Note: the PDK is modified. The flow below ran on IHP SG13G2 with a modified .lib file, in which the cells' delays, pin capacitances and power were randomly rescaled. The results are therefore not those of the original IHP SG13G2. The other PDK files (.lef, .gds, wire RC) are unchanged.

File: src/rtl/rename_commit_unit.sv
// In-order graduation unit for the rename pipeline: holds rename records in program
// order, retires completed records from the head and returns old phys regs to the free list.
module rename_commit_unit #(
    parameter int DEPTH  = 32,
    parameter int TAG_W  = 5,
    parameter int PHYS_W = 6,
    parameter int ARCH_W = 5
) (
    input  logic              clk,
    input  logic              rst_n,
    input  logic              alloc_valid,
    output logic              alloc_ready,
    input  logic [ARCH_W-1:0] alloc_arch,
    input  logic [PHYS_W-1:0] alloc_new_phys,
    input  logic [PHYS_W-1:0] alloc_old_phys,
    output logic [TAG_W-1:0]  alloc_tag,
    input  logic              wb_valid,
    input  logic [TAG_W-1:0]  wb_tag,
    input  logic              rb_valid,
    input  logic [TAG_W-1:0]  rb_tag,
    output logic              free_valid,
    input  logic              free_ready,
    output logic [PHYS_W-1:0] free_phys,
    output logic              commit_valid,
    output logic [ARCH_W-1:0] commit_arch,
    output logic [PHYS_W-1:0] commit_phys,
    output logic [TAG_W:0]    count,
    output logic              empty
);

    localparam logic [TAG_W:0] DEPTH_L = (TAG_W+1)'(DEPTH);
    localparam logic [TAG_W:0] ONE_L   = (TAG_W+1)'(1);

    logic [DEPTH-1:0]  r_valid;
    logic [DEPTH-1:0]  r_done;
    logic [ARCH_W-1:0] r_arch     [DEPTH];
    logic [PHYS_W-1:0] r_new_phys [DEPTH];
    logic [PHYS_W-1:0] r_old_phys [DEPTH];
    logic [TAG_W:0]    r_head;
    logic [TAG_W:0]    r_tail;
    logic              r_free_valid;
    logic [PHYS_W-1:0] r_free_phys;
    logic              r_commit_valid;
    logic [ARCH_W-1:0] r_commit_arch;
    logic [PHYS_W-1:0] r_commit_phys;

    logic [TAG_W:0]    w_count;
    logic [TAG_W-1:0]  w_head_idx;
    logic [TAG_W-1:0]  w_tail_idx;
    logic [TAG_W-1:0]  w_rb_rel;
    logic [TAG_W-1:0]  w_off [DEPTH];
    logic [DEPTH-1:0]  w_squash;
    logic              w_alloc_fire;
    logic              w_commit;
    logic              w_wb_hit;

    // Occupancy, handshakes and rollback squash mask (offset from head beyond the branch).
    always_comb begin
        w_count      = r_tail - r_head;
        w_head_idx   = r_head[TAG_W-1:0];
        w_tail_idx   = r_tail[TAG_W-1:0];
        w_rb_rel     = rb_tag - w_head_idx;
        alloc_ready  = (w_count < DEPTH_L) && !rb_valid;
        w_alloc_fire = alloc_valid && alloc_ready;
        w_squash     = '0;
        for (int i = 0; i < DEPTH; i++) begin
            w_off[i]    = TAG_W'(i) - w_head_idx;
            w_squash[i] = rb_valid && (w_off[i] > w_rb_rel);
        end
        w_commit = r_valid[w_head_idx] && r_done[w_head_idx] && (!r_free_valid || free_ready);
        // A writeback may target the record being allocated in the same cycle.
        w_wb_hit = wb_valid && !w_squash[wb_tag]
                   && (r_valid[wb_tag] || (w_alloc_fire && (wb_tag == w_tail_idx)));
    end

    // Per-entry valid/done bookkeeping.
    always_ff @(posedge clk) begin
        if (!rst_n) begin
            r_valid <= '0;
            r_done  <= '0;
        end else begin
            for (int i = 0; i < DEPTH; i++) begin
                if (w_alloc_fire && (w_tail_idx == TAG_W'(i))) begin
                    r_valid[i] <= 1'b1;
                    r_done[i]  <= w_wb_hit && (wb_tag == TAG_W'(i));
                end else if ((w_commit && (w_head_idx == TAG_W'(i))) || w_squash[i]) begin
                    r_valid[i] <= 1'b0;
                    r_done[i]  <= 1'b0;
                end else if (w_wb_hit && (wb_tag == TAG_W'(i))) begin
                    r_done[i]  <= 1'b1;
                end else begin
                    r_valid[i] <= r_valid[i];
                    r_done[i]  <= r_done[i];
                end
            end
        end
    end

    // Record payload written at the tail.
    always_ff @(posedge clk) begin
        if (w_alloc_fire) begin
            r_arch[w_tail_idx]     <= alloc_arch;
            r_new_phys[w_tail_idx] <= alloc_new_phys;
            r_old_phys[w_tail_idx] <= alloc_old_phys;
        end
    end

    // Head/tail pointers; rollback rebuilds the tail from the pre-commit head.
    always_ff @(posedge clk) begin
        if (!rst_n) begin
            r_head <= '0;
            r_tail <= '0;
        end else begin
            if (w_commit) begin
                r_head <= r_head + ONE_L;
            end
            if (rb_valid) begin
                r_tail <= r_head + {1'b0, w_rb_rel} + ONE_L;
            end else if (w_alloc_fire) begin
                r_tail <= r_tail + ONE_L;
            end
        end
    end

    // Registered commit pulse and free-list offer.
    always_ff @(posedge clk) begin
        if (!rst_n) begin
            r_commit_valid <= 1'b0;
            r_commit_arch  <= '0;
            r_commit_phys  <= '0;
            r_free_valid   <= 1'b0;
            r_free_phys    <= '0;
        end else begin
            r_commit_valid <= w_commit;
            if (w_commit) begin
                r_commit_arch <= r_arch[w_head_idx];
                r_commit_phys <= r_new_phys[w_head_idx];
                r_free_valid  <= 1'b1;
                r_free_phys   <= r_old_phys[w_head_idx];
            end else if (r_free_valid && free_ready) begin
                r_free_valid  <= 1'b0;
            end
        end
    end

    assign alloc_tag    = w_tail_idx;
    assign count        = w_count;
    assign empty        = (w_count == '0);
    assign free_valid   = r_free_valid;
    assign free_phys    = r_free_phys;
    assign commit_valid = r_commit_valid;
    assign commit_arch  = r_commit_arch;
    assign commit_phys  = r_commit_phys;

endmodule

File: config.mk
export PLATFORM = ihp-sg13g2
export DESIGN_NAME = rename_commit_unit
export DESIGN_NICKNAME = d
export VERILOG_FILES = /design/src/rtl/rename_commit_unit.sv
export SDC_FILE = /design/constraint.sdc
export NUM_CORES = 1
export LEC_CHECK = 0
export BUFFER_PORTS_ARGS = -buffer_cell sg13g2_buf_2
export CORE_ASPECT_RATIO = 1.2
export CORE_MARGIN = 22
export CORE_UTILIZATION = 45
export DETAILED_ROUTE_END_ITERATION = 6
export HOLD_SLACK_MARGIN = 0.03
export LIB_FILES = /design/modified/sg13g2_stdcell_typ_1p20V_25C.lib
export PLACE_DENSITY_LB_ADDON = 0.08
export SKIP_LAST_GASP = 1
export SYNTH_ARGS = -nofsm -noshare
export SYNTH_HDL_FRONTEND = slang
export SYNTH_SLANG_ARGS = --single-unit
export TNS_END_PERCENT = 5
File: constraint.sdc
create_clock -name clk -period 2.38 [get_ports clk]
set_input_delay 0.357 -clock clk [delete_from_list [all_inputs] [get_ports clk]]
set_output_delay 0.357 -clock clk [all_outputs]
set_load 0.01 [all_outputs]
File: ihp-sg13g2_excerpts/config.mk
# Some lines of ihp-sg13g2/config.mk
# A value set with ?= is a default, which the design's own settings replace.
export DONT_USE_CELLS += \
sg13g2_lgcp_1 \
sg13g2_sighold \
sg13g2_slgcp_1 \
sg13g2_dfrbp_2
export CORE_MARGIN ?= 17.5
export PLACE_DENSITY ?= 0.65
export MIN_ROUTING_LAYER    ?= Metal2
export MAX_ROUTING_LAYER    ?= Metal5
File: ihp-sg13g2_excerpts/tech.lef
# Some lines of ihp-sg13g2/lef/sg13g2_tech.lef
LAYER Metal1
  TYPE ROUTING ;
  DIRECTION HORIZONTAL ;
  PITCH 0.42 ;
  WIDTH 0.16 ;
END Metal1
LAYER Metal2
  TYPE ROUTING ;
  DIRECTION VERTICAL ;
  PITCH 0.48 ;
  WIDTH 0.20 ;
END Metal2
LAYER Metal3
  TYPE ROUTING ;
  DIRECTION HORIZONTAL ;
  PITCH 0.42 ;
  WIDTH 0.20 ;
END Metal3
LAYER Metal4
  TYPE ROUTING ;
  DIRECTION VERTICAL ;
  PITCH 0.48 ;
  WIDTH 0.20 ;
END Metal4
LAYER Metal5
  TYPE ROUTING ;
  DIRECTION HORIZONTAL ;
  PITCH 0.42 ;
  WIDTH 0.20 ;
END Metal5
# Some lines of ihp-sg13g2/lef/sg13g2_stdcell.lef
SITE CoreSite
  CLASS CORE ;
  SIZE 0.48 BY 3.78 ;
END CoreSite
File: ihp-sg13g2_excerpts/setRC.tcl
# Some lines of ihp-sg13g2/setRC.tcl
# kohm/um and pF/um, for estimates until the routed wires are extracted.
set_layer_rc -layer Metal2 -resistance 2.53519E-03 -capacitance 1.69121E-04
set_layer_rc -layer Metal3 -resistance 1.54329E-03 -capacitance 1.82832E-04
set_layer_rc -layer Metal4 -resistance 6.31424E-04 -capacitance 1.66454E-04
set_layer_rc -layer Metal5 -resistance 6.84051E-04 -capacitance 8.57431E-05
set_wire_rc -signal -resistance 2.07259E-03 -capacitance 1.73072E-04
set_wire_rc -clock -resistance 2.48603E-03 -capacitance 1.44812E-04
File: ihp-sg13g2_excerpts/modified/cells.lib
/* Modified .lib (not the original IHP SG13G2 values) */
/* An excerpt, not the whole library; the values are the modified ones that the flow read. It holds,
   for a selection of cell families, the type with the most total area after synthesis (run 1). Some
   cells of the worst setup path after layout (run 1) are included. Delay tables are given for some
   arcs of that path, cut to the rows and columns near its slews and loads. Where several tables fit
   an arc's edges, the slowest sets its delay; tables that set no delay on this path are left out.
   The other tables are samples, cut to their first index points. Everything else is left out. */
/* /design/modified/sg13g2_stdcell_typ_1p20V_25C.lib (modified) */
library (sg13g2_stdcell_typ_1p20V_25C) {
  delay_model : table_lookup;
  capacitive_load_unit (1,pf);
  leakage_power_unit : "1pW";
  time_unit : "1ns";
  voltage_unit : "1V";
  nom_voltage : 1.2;
  power_lut_template (POWER_7x7ds1) {
    variable_1 : input_transition_time;
    variable_2 : total_output_net_capacitance;
  }
  lu_table_template (TIMING_DELAY_7x7ds1) {
    variable_1 : input_net_transition;
    variable_2 : total_output_net_capacitance;
  }
  power_lut_template (passive_POWER_7x1ds1) {
    variable_1 : input_transition_time;
  }
  cell (sg13g2_a21oi_1) {
    area : 9.072;
    cell_leakage_power : 124.78;
    pin (Y) {
      direction : "output";
      function : "!((A1*A2)+B1)";
      max_capacitance : 0.3;
    }
    pin (A1) {
      direction : "input";
      capacitance : 0.00283308;
    }
    pin (A2) {
      direction : "input";
      capacitance : 0.00286652;
    }
    pin (B1) {
      direction : "input";
      capacitance : 0.00270559;
    }
  }
  cell (sg13g2_a221oi_1) {
    area : 14.5152;
    pin (Y) {
      direction : "output";
      function : "!((A1*A2)+(B1*B2)+C1)";
      max_capacitance : 0.3;
      timing () {
        related_pin : "C1";
        timing_sense : negative_unate;
        timing_type : combinational;
        when : "(A1 * !A2 * !B1 * !B2)";
        cell_fall (TIMING_DELAY_7x7ds1) {
          index_1 ("0.0966, 0.174, 0.3294");
          index_2 ("0.001, 0.0234");
          values ( \
            "0.0351665, 0.0862288", \
            "0.0446954, 0.110792", \
            "0.0571395, 0.147844" \
          );
        }
      }
    }
    pin (A1) {
      direction : "input";
      capacitance : 0.00278856;
    }
    pin (A2) {
      direction : "input";
      capacitance : 0.00282232;
    }
    pin (B1) {
      direction : "input";
      capacitance : 0.00274906;
    }
    pin (B2) {
      direction : "input";
      capacitance : 0.00283935;
    }
    pin (C1) {
      direction : "input";
      capacitance : 0.00268455;
    }
  }
  cell (sg13g2_and2_1) {
    area : 9.072;
    cell_leakage_power : 165.132;
    pin (X) {
      direction : "output";
      function : "(A*B)";
      max_capacitance : 0.3;
      timing () {
        related_pin : "A";
        timing_sense : positive_unate;
        timing_type : combinational;
        cell_rise (TIMING_DELAY_7x7ds1) {
          index_1 ("0.0186, 0.0966, 0.174");
          index_2 ("0.001, 0.0234, 0.039");
          values ( \
            "0.0437563, 0.0891541, 0.117998", \
            "0.0650016, 0.111042, 0.139836", \
            "0.0789433, 0.125529, 0.154472" \
          );
        }
      }
    }
    pin (A) {
      direction : "input";
      capacitance : 0.00330533;
    }
    pin (B) {
      direction : "input";
      capacitance : 0.00329696;
    }
  }
  cell (sg13g2_buf_1) {
    area : 7.2576;
    cell_leakage_power : 127.968;
    pin (X) {
      direction : "output";
      function : "A";
      max_capacitance : 0.3;
      timing () {
        related_pin : "A";
        timing_sense : positive_unate;
        timing_type : combinational;
        cell_rise (TIMING_DELAY_7x7ds1) {
          index_1 ("0.0966, 0.174, 0.3294, 0.6408");
          index_2 ("0.001, 0.0234, 0.039");
          values ( \
            "0.0655497, 0.11789, 0.152371", \
            "0.0819925, 0.134915, 0.169331", \
            "0.104997, 0.160136, 0.194487", \
            "0.135924, 0.196716, 0.230772" \
          );
        }
      }
      internal_power () {
        related_pin : "A";
        rise_power (POWER_7x7ds1) {
          index_1 ("0.0186, 0.0966, 0.174");
          index_2 ("0.001, 0.0234, 0.039");
          values ( \
            "0.00777161, 0.00832921, 0.00831489", \
            "0.00740255, 0.00785959, 0.00796404", \
            "0.00745421, 0.0077895, 0.00780122" \
          );
        }
      }
    }
    pin (A) {
      direction : "input";
      capacitance : 0.00212759;
    }
  }
  cell (sg13g2_dfrbpq_1) {
    area : 48.9888;
    cell_leakage_power : 699.407;
    pin (Q) {
      direction : "output";
      function : "IQ";
      max_capacitance : 0.3;
      timing () {
        related_pin : "CLK";
        timing_sense : non_unate;
        timing_type : rising_edge;
        cell_fall (TIMING_DELAY_7x7ds1) {
          index_1 ("0.0186, 0.0966");
          index_2 ("0.0234, 0.039, 0.0648");
          values ( \
            "0.152656, 0.177924, 0.219627", \
            "0.180203, 0.20557, 0.247252" \
          );
        }
      }
    }
    pin (CLK) {
      direction : "input";
      capacitance : 0.00337901;
      internal_power () {
        rise_power (passive_POWER_7x1ds1) {
          index_1 ("0.0186, 0.0966");
          values ( \
            "0.0104945, 0.0101275" \
          );
        }
      }
    }
    pin (D) {
      direction : "input";
      capacitance : 0.00173194;
    }
    pin (RESET_B) {
      direction : "input";
      capacitance : 0.00620573;
    }
    ff (IQ,IQN) {
      clear : "RESET_B'";
      clocked_on : "CLK";
      next_state : "D";
    }
  }
  cell (sg13g2_inv_1) {
    area : 5.4432;
    cell_leakage_power : 56.0728;
    pin (Y) {
      direction : "output";
      function : "!(A)";
      max_capacitance : 0.3;
      timing () {
        related_pin : "A";
        timing_sense : negative_unate;
        timing_type : combinational;
        cell_rise (TIMING_DELAY_7x7ds1) {
          index_1 ("0.0186, 0.0966, 0.174");
          index_2 ("0.001, 0.0234");
          values ( \
            "0.01748, 0.0721624", \
            "0.0338584, 0.108272", \
            "0.0420404, 0.136876" \
          );
        }
      }
    }
    pin (A) {
      direction : "input";
      capacitance : 0.00283878;
    }
  }
  cell (sg13g2_mux2_1) {
    area : 18.144;
    cell_leakage_power : 312.851;
    pin (X) {
      direction : "output";
      function : "(!S*A0)+(S*A1)";
      max_capacitance : 0.3;
      timing () {
        related_pin : "S";
        timing_sense : negative_unate;
        timing_type : combinational;
        when : "(A0 * !A1)";
        cell_fall (TIMING_DELAY_7x7ds1) {
          index_1 ("0.0966, 0.174, 0.3294");
          index_2 ("0.001, 0.0234");
          values ( \
            "0.103195, 0.142798", \
            "0.11596, 0.155492", \
            "0.134269, 0.173858" \
          );
        }
      }
      internal_power () {
        related_pin : "S";
        rise_power (POWER_7x7ds1) {
          index_1 ("0.0186, 0.0966");
          index_2 ("0.001, 0.0234");
          values ( \
            "0.00807833, 0.00841706", \
            "0.00799703, 0.00831859" \
          );
        }
      }
    }
    pin (A0) {
      direction : "input";
      capacitance : 0.00272494;
    }
    pin (A1) {
      direction : "input";
      capacitance : 0.00282692;
    }
    pin (S) {
      direction : "input";
      capacitance : 0.0049493;
    }
  }
  cell (sg13g2_nand2_1) {
    area : 7.2576;
    cell_leakage_power : 54.4346;
    pin (Y) {
      direction : "output";
      function : "!(A*B)";
      max_capacitance : 0.3;
    }
    pin (A) {
      direction : "input";
      capacitance : 0.00354969;
    }
    pin (B) {
      direction : "input";
      capacitance : 0.00366309;
    }
  }
  cell (sg13g2_nand2b_1) {
    area : 9.072;
    pin (Y) {
      direction : "output";
      function : "!(!A_N*B)";
      max_capacitance : 0.3;
      timing () {
        related_pin : "A_N";
        timing_sense : positive_unate;
        timing_type : combinational;
        cell_fall (TIMING_DELAY_7x7ds1) {
          index_1 ("0.0186, 0.0966");
          index_2 ("0.001, 0.0234");
          values ( \
            "0.0707948, 0.179315", \
            "0.10719, 0.21638" \
          );
        }
      }
    }
    pin (A_N) {
      direction : "input";
      capacitance : 0.00275788;
    }
    pin (B) {
      direction : "input";
      capacitance : 0.00372121;
    }
  }
  cell (sg13g2_nor2_1) {
    area : 7.2576;
    cell_leakage_power : 58.8757;
    pin (Y) {
      direction : "output";
      function : "!(A+B)";
      max_capacitance : 0.3;
      timing () {
        related_pin : "B";
        timing_sense : negative_unate;
        timing_type : combinational;
        cell_rise (TIMING_DELAY_7x7ds1) {
          index_1 ("0.0186, 0.0966");
          index_2 ("0.0648, 0.108, 0.18");
          values ( \
            "0.28839, 0.464651, 0.758095", \
            "0.313932, 0.49049, 0.784273" \
          );
        }
      }
    }
    pin (A) {
      direction : "input";
      capacitance : 0.00352719;
    }
    pin (B) {
      direction : "input";
      capacitance : 0.00338611;
    }
  }
  cell (sg13g2_o21ai_1) {
    area : 9.072;
    cell_leakage_power : 113.976;
    pin (Y) {
      direction : "output";
      function : "!((A1+A2)*B1)";
      max_capacitance : 0.3;
      timing () {
        related_pin : "A1";
        timing_sense : negative_unate;
        timing_type : combinational;
        cell_rise (TIMING_DELAY_7x7ds1) {
          index_1 ("0.0186, 0.0966");
          index_2 ("0.001, 0.0234, 0.039");
          values ( \
            "0.0461206, 0.154303, 0.228379", \
            "0.0657903, 0.176662, 0.250934" \
          );
        }
      }
    }
    pin (A1) {
      direction : "input";
      capacitance : 0.00445045;
    }
    pin (A2) {
      direction : "input";
      capacitance : 0.00440959;
    }
    pin (B1) {
      direction : "input";
      capacitance : 0.00423671;
    }
  }
  cell (sg13g2_or2_1) {
    area : 9.072;
    cell_leakage_power : 151.661;
    pin (X) {
      direction : "output";
      function : "(A+B)";
      max_capacitance : 0.3;
    }
    pin (A) {
      direction : "input";
      capacitance : 0.00303656;
    }
    pin (B) {
      direction : "input";
      capacitance : 0.00282546;
    }
  }
  cell (sg13g2_or4_1) {
    area : 14.5152;
    pin (X) {
      direction : "output";
      function : "(A+B+C+D)";
      max_capacitance : 0.3;
      timing () {
        related_pin : "A";
        timing_sense : positive_unate;
        timing_type : combinational;
        cell_fall (TIMING_DELAY_7x7ds1) {
          index_1 ("0.0186, 0.0966");
          index_2 ("0.001, 0.0234");
          values ( \
            "0.178872, 0.26236", \
            "0.20401, 0.287478" \
          );
        }
      }
    }
    pin (A) {
      direction : "input";
      capacitance : 0.00318306;
    }
    pin (B) {
      direction : "input";
      capacitance : 0.00307149;
    }
    pin (C) {
      direction : "input";
      capacitance : 0.0030312;
    }
    pin (D) {
      direction : "input";
      capacitance : 0.00293022;
    }
  }
  cell (sg13g2_tiehi) {
    area : 7.2576;
    cell_leakage_power : 41.8076;
    pin (L_HI) {
      direction : "output";
      function : "1";
    }
  }
  cell (sg13g2_xnor2_1) {
    area : 14.5152;
    cell_leakage_power : 255.145;
    pin (Y) {
      direction : "output";
      function : "!(A^B)";
      max_capacitance : 0.3;
      timing () {
        related_pin : "A";
        timing_sense : non_unate;
        timing_type : combinational;
        cell_rise (TIMING_DELAY_7x7ds1) {
          index_1 ("0.0186, 0.0966");
          index_2 ("0.001, 0.0234, 0.039");
          values ( \
            "0.0391652, 0.134219, 0.19897", \
            "0.0589952, 0.15738, 0.222393" \
          );
        }
      }
    }
    pin (A) {
      direction : "input";
      capacitance : 0.00556557;
    }
    pin (B) {
      direction : "input";
      capacitance : 0.00503743;
    }
  }
}
The following results are with the modified .lib, not the original.
* Cells and area after synthesis (run 1), for the excerpt's cell types
Instances and area:
- dfrbpq_1 | count 639, area 31303.8 um2
- mux2_1 | count 556, area 10088.1 um2
- buf_1 | count 244, area 1770.9 um2
- nor2_1 | count 198, area 1437.0 um2
- o21ai_1 | count 143, area 1297.3 um2
- a21oi_1 | count 134, area 1215.6 um2
- nand2_1 | count 153, area 1110.4 um2
- a221oi_1 | count 39, area 566.1 um2
- xnor2_1 | count 33, area 479.0 um2
- and2_1 | count 51, area 462.7 um2
- nand2b_1 | count 43, area 390.1 um2
- or2_1 | count 28, area 254.0 um2
- inv_1 | count 37, area 201.4 um2
- or4_1 | count 5, area 72.6 um2
- tiehi | count 1, area 7.3 um2
- other types (23) | count 704, area 12809.9 um2
- total | count 3008, area 63466.2 um2

* Cell delays on the worst setup path of the routed design (run 1)
Extracted parasitics: loads include the wires, and delays are computed at the effective capacitance, not at the whole load.
Launch: kind reg-to-reg, clock arrival at the launching flip-flop 0.2721 ns
Arcs:
- dfrbpq_1 | arc CLK -> Q, edges rise -> fall, input wire delay 0.0000 ns, input transition 0.0208 ns, fanout 7, output load 0.0388 pF, cell delay 0.1780 ns
- nand2b_1 | arc A_N -> Y, edges fall -> fall, input wire delay 0.0004 ns, input transition 0.0904 ns, fanout 2, output load 0.0090 pF, cell delay 0.1431 ns
- a221oi_1 | arc B1 -> Y, edges fall -> rise, input wire delay 0.0001 ns, input transition 0.0797 ns, fanout 6, output load 0.0322 pF, cell delay 0.2782 ns
- a221oi_1 | arc C1 -> Y, edges rise -> fall, input wire delay 0.0003 ns, input transition 0.3162 ns, fanout 1, output load 0.0057 pF, cell delay 0.0746 ns
- or4_1 | arc A -> X, edges fall -> fall, input wire delay 0.0000 ns, input transition 0.0745 ns, fanout 2, output load 0.0092 pF, cell delay 0.2272 ns
- a21oi_1 | arc A2 -> Y, edges fall -> rise, input wire delay 0.0001 ns, input transition 0.0575 ns, fanout 5, output load 0.0318 pF, cell delay 0.1760 ns
- buf_1 | arc A -> X, edges rise -> rise, input wire delay 0.0007 ns, input transition 0.1969 ns, fanout 3, output load 0.0133 pF, cell delay 0.1146 ns
- nand2_1 | arc A -> Y, edges rise -> fall, input wire delay 0.0001 ns, input transition 0.0521 ns, fanout 2, output load 0.0310 pF, cell delay 0.1953 ns
- buf_1 | arc A -> X, edges fall -> fall, input wire delay 0.0012 ns, input transition 0.2377 ns, fanout 4, output load 0.0191 pF, cell delay 0.1301 ns
- nor2_1 | arc B -> Y, edges fall -> rise, input wire delay 0.0001 ns, input transition 0.0565 ns, fanout 4, output load 0.0868 pF, cell delay 0.3876 ns
- buf_1 | arc A -> X, edges rise -> rise, input wire delay 0.0021 ns, input transition 0.5080 ns, fanout 4, output load 0.0362 pF, cell delay 0.2090 ns
- mux2_1 | arc S -> X, edges rise -> fall, input wire delay 0.0004 ns, input transition 0.1225 ns, fanout 1, output load 0.0062 pF, cell delay 0.1166 ns
At the end point: arrival time 2.5079 ns, required time 2.5389 ns, path slack 0.0310 ns

The following results are with the modified .lib, not the original.
==> run metrics, run 1 <==
Critical Path End Type flop; grt ovf 0; fin area 73,500 sq um; # DRC 0; syn_area_per_cell 21.1 sq um; Mapped Cells 3,008; FMAX 426 MHz; die span in x 387 um; RSZ-0062 raised after global routing true; hold slack 210 ps; Max clock buf depth 3; Yosys top cell by area dfrbpq_1; Place WS 45.1 ps; Iter 0 DRT Violations 1,956; Area contributors post-synth dfrbpq_1 49%, mux2_1 16%, mux4_1 11%; failing checks max-fanout violations; antenna violations before repair 1; Metal4 Use GR 1.33%; io pins 65; core area 140,000 sq um; Final Instance Count excl. Fillers 3,914; Worst Hold Depth 1; CTS sink count 639; Metal3 global-route usage 18.0%; final worst slack 31.0 ps; Skew-Pair Late Insertion Delay 270 ps; GRT Overall Usage 11.5%; Initial Util 45.4%; Static Leak 3720 nW; peak supply drop 6.42 mV; Buffers on Ports 64; max-fanout violation count 1; Clock Root Buffer buf_16; Tap Cells 0; Syn-to-layout area delta 15.8%; TritonCTS buffer count 97; layout net count 3,948; Site Rows 108; Startpoint Class flop; max_slew headroom 79.7%; CTS HTree Levels 4; Setup Crit Path Kind flop to flop; Reg clk slew, reported paths 20 ps; die area 176,000 sq um; Post-CTS Hold Buffers 0; Yosys cell types 38; P per Cell Area 426 nW/um^2; GR Util Metal2 27.5%; Tightest Hold Check Type flop to flop; final period utilization 98.7%; grt peak-use layer Metal2; Finish-stage setup viols 0; YS warnings 1; Post-DP Area 69,100 sq um; Routed wire per std cell 40.3 um; sequential area share after synthesis 49.3%; first-pass GRT wire length 226,000 um; Pre-antenna DRT Iters 5; overall power 31.3 mW; GP Congestion 0.575; share of the synthesized area in the top cell type 49.3%; pins over their slew limit 0; Detail Placement HPWL 123,000 um; minimum clock period 2350 ps; status finished, violations left; Least-Margin Pin Slew 508 ps; die height 455 um; largest net degree at the start of global routing 17; R2R depth 11; Via density 6.76; Post-Synthesis Cell Area 63,500 sq um; CTS tree done; Post-DRT Antenna Nets 0; DP Cell Count 3,814; number of global-route vias before repair 26,899; Yosys reg bits 639; vias 26,465; WL final 158,000 um; setup_tns 0 ps; Fin. Hold Viols 0; MaxCap Viol Count 0; CTS resizes 0; Final Util 52.5%; n_diodes 0; arrival time worst endpoint 2510 ps; Critical Path RT 2540 ps; share of layout cells above drive strength 1 6.72%; clock skew 33.3 ps; CP Max Fanout 7
[power breakdown]
part	switching (mW)	internal, mW	total (mW)
Combinational	1.58	1.99	3.57
Clock	3.40	8.10	11.5
Sequential	0.493	15.7	16.2
Total	5.47	25.8	31.3
[cell usage in the layout, fill, tap and decap left out, types with 6 or more instances in the layout]
master	Yosys	final
dfrbpq_1	639	639
tiehi	1	639
mux2_1	556	556
buf_1	244	388
nor2_1	198	198
mux4_1	182	182
nand2_1	153	153
o21ai_1	143	143
a21oi_1	134	134
buf_2	91	130
nand3_1	101	101
buf_16	6	97
nand4_1	56	56
and2_1	51	51
nand2b_1	43	43
nor3_1	42	42
a22oi_1	41	41
a221oi_1	39	39
inv_1	37	37
xnor2_1	33	33
or2_1	28	28
nor2b_1	27	27
nand3b_1	27	27
nor4_1	19	19
a21o_1	18	18
and4_1	17	17
buf_4	18	15
and3_1	13	13
xor2_1	12	12
or3_1	10	10
buf_8	12	9
nand2_2	6	6
[state kept, by name, summed over array words and instances (netlist names)]
| register | cells |
|---|---|
| free_valid | 1 |
| r_head | 6 |
| r_valid | 32 |
| r_tail | 6 |
| r_done | 32 |
| r_old_phys | 192 |
| free_phys | 6 |
| r_new_phys | 192 |
| r_arch | 160 |
| commit_valid | 1 |
| commit_phys | 6 |
| commit_arch | 5 |
[logic make-up (layout without fill, tap and decap cells)]
group           after synthesis  count (layout)  synth area share (%)
simple gates                799             799                  11.2
other cells                   1             639                0.0114
buf+inv                     410             678                  5.72
compound gates              376             376                  5.94
xor+xnor                     45              45                  1.03
mux                         738             738                  26.8
flops                       639             639                  49.3
[cells in the mapped netlist (all sizes together)]
cell,instances
nor2b,28
nor2,198
a22oi,41
nand3,101
buf,371
nand2,159
and3,13
a221oi,39
nor3,43
or4,5
dfrbpq,639
a21oi,135
a21o,18
tiehi,1
xor2,12
nor4,20
nand2b,43
and4,17
mux2,556
nand4,56
and2,51
inv,39
or3,10
mux4,182
xnor2,33
or2,28
o21ai,143
nand3b,27
[worst max-delay path: stages (launching register included)]
cell and delay [ps]:
dfrbpq_1 180, nand2b_1 140, a221oi_1 280, a221oi_1 70, or4_1 230, a21oi_1 180
buf_1 110, nand2_1 200, buf_1 130, nor2_1 390, buf_1 210, mux2_1 120
[area by class of cell]
class / count / area [sq um]
clock buffer: 98 / 4410
fill: 7560 / 66400
inverter: 39 / 216
multi-input combinational: 1958 / 28500
sequential: 639 / 31300
tie: 639 / 4640
timing repair buffer: 541 / 4410
[path summary, 6_finish.rpt]
check,start,to,slack (ps)
setup / recovery,r_head[1],r_new_phys[25][3],30
hold reg to reg,r_old_phys[28][2],r_old_phys[28][2],210
setup reg to reg,r_head[1],r_new_phys[25][3],30
hold / removal,r_old_phys[28][2],r_old_phys[28][2],210
[routing by layer]
metal | part of all wire, % | routed length (um) | vias up
Metal4 | 7.6 | 11900 | 14
Metal1 | - | - | 12707
Metal2 | 49 | 77300 | 12566
Metal3 | 43 | 68500 | 1178
Metal5 | 0.061 | 96 | -
[timing repair]
action | in CTS | in global routing
endpoints found under the hold margin | 0 | 0
endpoints found under the setup margin | 0 | 72
setup buffers | 0 | 2
Power figures use the tool's default switching activity.
==> run 2, diff against run 1 <==
--- a/config.mk
+++ b/config.mk
@@ -9,6 +9,7 @@
 export CORE_ASPECT_RATIO = 1.2
 export CORE_MARGIN = 22
 export CORE_UTILIZATION = 45
+export CTS_BUF_LIST = sg13g2_buf_16
 export DETAILED_ROUTE_END_ITERATION = 6
 export HOLD_SLACK_MARGIN = 0.03
 export LIB_FILES = /design/modified/sg13g2_stdcell_typ_1p20V_25C.lib
The following results are with the modified .lib, not the original.
==> run metrics, run 2 (same netlist as run 1, synthesis figures left out) <==
Worst Setup EP r_new_phys[25][3]; Reg clk slew, reported paths 20 ps; WL final 158,000 um; RSZ-0062 raised after global routing true; io pins 65; clock skew 33.4 ps; CP Max Fanout 7; CTS HTree Levels 4; Final Instance Count excl. Fillers 3,914; GRT Overall Usage 11.5%; # DRC 0; Metal4 wire length 11,700 um; Setup Crit Path Kind flop to flop; die area 176,000 sq um; Max clock buf depth 3; Startpoint Class flop; power share of the sequential group 51.9%; status finished, violations left; P per Cell Area 425 nW/um^2; core area 140,000 sq um; Reg-to-Reg End r_new_phys[25][3]; Site Rows 108; Detail Placement HPWL 123,000 um; failing checks max-fanout violations; setup_tns 0 ps; Pint 25.8 mW; clock power share 36.7%; Iter 0 DRT Violations 1,961; first-pass GRT wire length 226,000 um; Routed wire per std cell 40.3 um; antenna violations before repair 1; max_slew headroom 79.9%; final period utilization 97.5%; Tightest Hold Check Type flop to flop; layout net count 3,948; r2r setup slk 60 ps; CTS sink count 639; Metal3 routed WL 68,400 um; arrival time worst endpoint 2480 ps; Via density 6.75; Skew-Pair Late Insertion Delay 270 ps; Pre-antenna DRT Iters 5; DP Cell Count 3,814; Layout fillers 7,560; minimum clock period 2320 ps; Finish-stage setup viols 0; Fin. Hold Viols 0; R2R depth 11; Tap Cells 0; Post-DRT Antenna Nets 0; Largest regs r_new_phys: 192 flops, r_old_phys: 192 flops, r_arch: 160 flops; RR Startpoint r_head[1]; TritonCTS buffer count 97; Switch Pwr 5.47 mW; CTS tree done; share of layout cells above drive strength 1 6.69%; Syn-to-layout area delta 15.8%; die span in x 387 um; Least-Margin Pin Slew 505 ps; MaxCap Viol Count 0; Initial Util 45.4%; largest net degree at the start of global routing 17; FMAX 431 MHz; Clock Root Buffer buf_16; n_diodes 0; Comb pwr share 11.4%; peak supply drop 6.42 mV; vias 26,406; die height 455 um; wire length on Metal2 77,500 um; GP Congestion 0.575; Net Sw Frac 17.5%; pins over their slew limit 0; Static Leak 3720 nW; Final Util 52.5%; Worst Setup SP r_head[1]; Critical Path RT 2540 ps; final worst slack 58.6 ps; Buffers on Ports 64; number of global-route vias before repair 26,899; grt ovf 0; Place WS 45.1 ps; max-fanout violation count 1; commonest non-fill, non-tap cells in the layout 639 x dfrbpq_1, 639 x tiehi, 556 x mux2_1, 388 x buf_1, 198 x nor2_1; Critical Path End Type flop
## run 2: worst min-delay path by stage
stage	slack, ps	to	cells past startpoint	from
floorplan	200	r_done[31]	2	r_done[31]
global placement	210	r_old_phys[25][0]	1	r_old_phys[25][0]
detailed placement	210	r_new_phys[4][3]	1	r_new_phys[4][3]
CTS	180	r_new_phys[19][1]	2	alloc_new_phys[1]
global route	80	r_arch[30][4]	2	alloc_arch[4]
finish	210	r_old_phys[28][2]	1	r_old_phys[28][2]
## run 2: repair_timing
item | in CTS | in global routing
setup buffers | 0 | 2
hold buffers | 0 | 0
gates resized for setup | 0 | 0
endpoints found under the setup margin | 0 | 72
## run 2: final cells by class
class / count / area [sq um] / share of cell area, %
clock inverter: 1 / 5.44 / 0.00741
inverter: 39 / 216 / 0.294
sequential: 639 / 31300 / 42.6
multi-input combinational: 1958 / 28500 / 38.8
timing repair buffer: 541 / 4410 / 6.00
tie: 639 / 4640 / 6.31
clock buffer: 97 / 4400 / 5.99
## run 2: power groups by stage
stage / Clock, mW / Combinational (mW) / Sequential, mW
3_3_place_gp: 0 / 3.51 / 16.3
2_1_floorplan: 0 / 2.75 / 16.1
6_report: 11.5 / 3.57 / 16.2
4_1_cts: 11.5 / 3.56 / 16.2
5_1_grt: 11.9 / 3.83 / 16.3
3_5_place_dp: 0 / 3.53 / 16.3
## run 2: through the flow
| stage | hold slack [ps] | instance area, sq um | power, mW |
|---|---|---|---|
| after global placement | 207 | 69100 | 19.8 |
| final | 210 | 73500 | 31.3 |
| after CTS | 180 | 73500 | 31.3 |
| after detailed placement | 208 | 69100 | 19.8 |
| after global routing | 75.2 | 73500 | 32.1 |
| after floorplan | 197 | 68100 | 18.9 |
## run 2: critical path, cell delays in order, from the launching register on
cell and delay [ps]:
dfrbpq_1 180, nand2b_1 140, a221oi_1 280, a221oi_1 70
or4_1 230, a21oi_1 170, buf_1 110, nand2_1 180
buf_1 130, nor2_1 390, buf_1 210, mux2_1 120
## run 2: metal layers
layer	vias up	GRT usage [%]	part of all wire, %
Metal1	12705	-	-
Metal2	12538	27.5	49
Metal3	1147	18.0	43
Metal4	16	1.33	7.4
Metal5	-	0	0.097
==> run 3, diff against run 2 <==
--- a/config.mk
+++ b/config.mk
@@ -14,6 +14,7 @@
 export HOLD_SLACK_MARGIN = 0.03
 export LIB_FILES = /design/modified/sg13g2_stdcell_typ_1p20V_25C.lib
 export PLACE_DENSITY_LB_ADDON = 0.08
+export SETUP_SLACK_MARGIN = 0.2
 export SKIP_LAST_GASP = 1
 export SYNTH_ARGS = -nofsm -noshare
 export SYNTH_HDL_FRONTEND = slang
The following results are with the modified .lib, not the original.
==> run metrics, run 3 (same netlist as run 1, synthesis figures left out) <==
status finished, violations left; failing checks max-fanout violations; Syn-to-layout area delta 16.4%; WL final 158,000 um; die span in x 387 um; GP Congestion 0.575; crit path cell chain buf_2 > buf_1 > nand2b_1 > a221oi_1 > buf_1 > nor3_1 > a21o_1 > a221oi_1 > nand2b_1 > a21oi_1 > a221oi_1 > nand4_1 > a21oi_1; P per Cell Area 424 nW/um^2; Tightest Hold Check Type flop to flop; Max clock buf depth 3; max-fanout violation count 1; Detail Placement HPWL 123,000 um; CTS HTree Levels 4; Least-Margin Pin Slew 457 ps; first-pass GRT wire length 226,000 um; r2r setup slk 310 ps; Largest regs r_new_phys: 192 flops, r_old_phys: 192 flops, r_arch: 160 flops; Initial Util 45.4%; core area 140,000 sq um; Tap Cells 0; Static Leak 3710 nW; largest net degree at the start of global routing 17; most common cell after layout, fill and taps aside tiehi; max_slew headroom 81.8%; antenna violations before repair 1; Startpoint Class primary input; Post-DP Area 69,100 sq um; Buffers on Ports 64; die area 176,000 sq um; final period utilization 87.3%; Critical Path End Type flop; peak supply drop 6.43 mV; area of the multi-input gates 28,600 sq um; CP Max Fanout 7; Via density 6.75; Post-DRT Antenna Nets 0; io pins 65; Critical Path RT 2540 ps; CP max stage cell a221oi_1; final worst slack 301 ps; layout net count 3,980; Reg clk slew, reported paths 20 ps; Post-CTS Hold Buffers 0; vias 26,650; overall power 31.3 mW; setup_tns 0 ps; Skew-Pair Late Insertion Delay 270 ps; Setup Crit Path Kind primary input to flop; commonest non-fill, non-tap cells in the layout 639 x tiehi, 636 x dfrbpq_1, 556 x mux2_1, 393 x buf_1, 195 x nor2_1; MaxCap Viol Count 0; Site Rows 108; RSZ-0062 raised after global routing true; fin area 73,900 sq um; Reg area 31,300 sq um; Clock Root Buffer buf_16; clock skew 32.8 ps; FMAX 481 MHz; Metal4 wire length 12,100 um; Place WS 45.1 ps; Fin. Hold Viols 0; Routed wire per std cell 40.1 um; Worst Hold Depth 1; arrival time worst endpoint 2240 ps; highest layer used for signal routing Metal5; Iter 0 DRT Violations 2,076; share of layout cells above drive strength 1 7.73%; number of global-route vias before repair 26,896; crit-path most repeated cell a221oi_1; TritonCTS buffer count 97; die height 455 um; CTS tree done; Finish-stage setup viols 0; n_diodes 0; CP bufs+invs 3; GRT Overall Usage 11.5%; grt ovf 0; R2R depth 12; Layout fillers 7,550; # DRC 0; hold slack 210 ps; max incr delay on CP 290 ps; CTS sink count 639; Top delay family on crit path compound AO/OA/AOI/OAI gates; wire length on Metal2 77,500 um; minimum clock period 2080 ps; Crit path depth 13; pins over their slew limit 0; Pre-antenna DRT Iters 5; Metal3 routed WL 68,500 um
run 3: changes by cell type in the layout (fill, tap and decap cells not counted), moves of 3 or more:
cell      change
buf_2        +21
buf_1         +5
buf_4         +5
dfrbpq_1      -3
dfrbpq_2      +3
nor2_1        -3
nor2_2        +3
run 3: layout make-up:
class / instances / share of cell area, %
timing repair buffer: 573 / 6.41
sequential: 639 / 42.4
tie: 639 / 6.28
clock buffer: 97 / 5.96
inverter: 39 / 0.297
multi-input combinational: 1958 / 38.7
clock inverter: 1 / 0.00737
run 3: worst paths after layout:
path / startpoint / endpoint
worst max-delay path: rb_tag[1] / r_done[19]
worst min-delay path: r_old_phys[28][2] / r_old_phys[28][2]
worst max register to register: r_head[1] / r_done[19]
worst min register to register: r_old_phys[28][2] / r_old_phys[28][2]
run 3: layer usage:
metal   vias to the layer above  global-route usage (%)
Metal5                        -                       0
Metal1                    12781                       -
Metal4                       40                    1.33
Metal2                    12631                    27.5
Metal3                     1198                    18.0
run 3: where the power goes:
part	switching (mW)	total, mW	internal [mW]
Clock	3.39	11.5	8.08
Combinational	1.59	3.59	2.00
Sequential	0.494	16.2	15.7
run 3: per-stage QoR:
stage	instances	util, %
finish	3946	52.8
global route	3946	52.8
CTS	3912	52.5
detailed placement	3814	49.4
global placement	3814	49.4
floorplan	3646	-
run 3: timing repair:
action                                  in CTS  in global routing
endpoints found under the setup margin      46                365
resized for setup                            1                 34
pin swaps                                    0                 18
setup buffers                                0                 34
hold endpoints to repair                     0                  0
run 3: worst reg2reg max path: stages (launching register included):
cell	delay (ps)
dfrbpq_2	160
buf_1	150
nor2_1	210
a22oi_1	100
buf_1	80
nand2_1	150
o21ai_1	70
a221oi_1	240
nand2b_1	230
a21oi_1	70
a221oi_1	150
nand4_1	260
a21oi_1	80
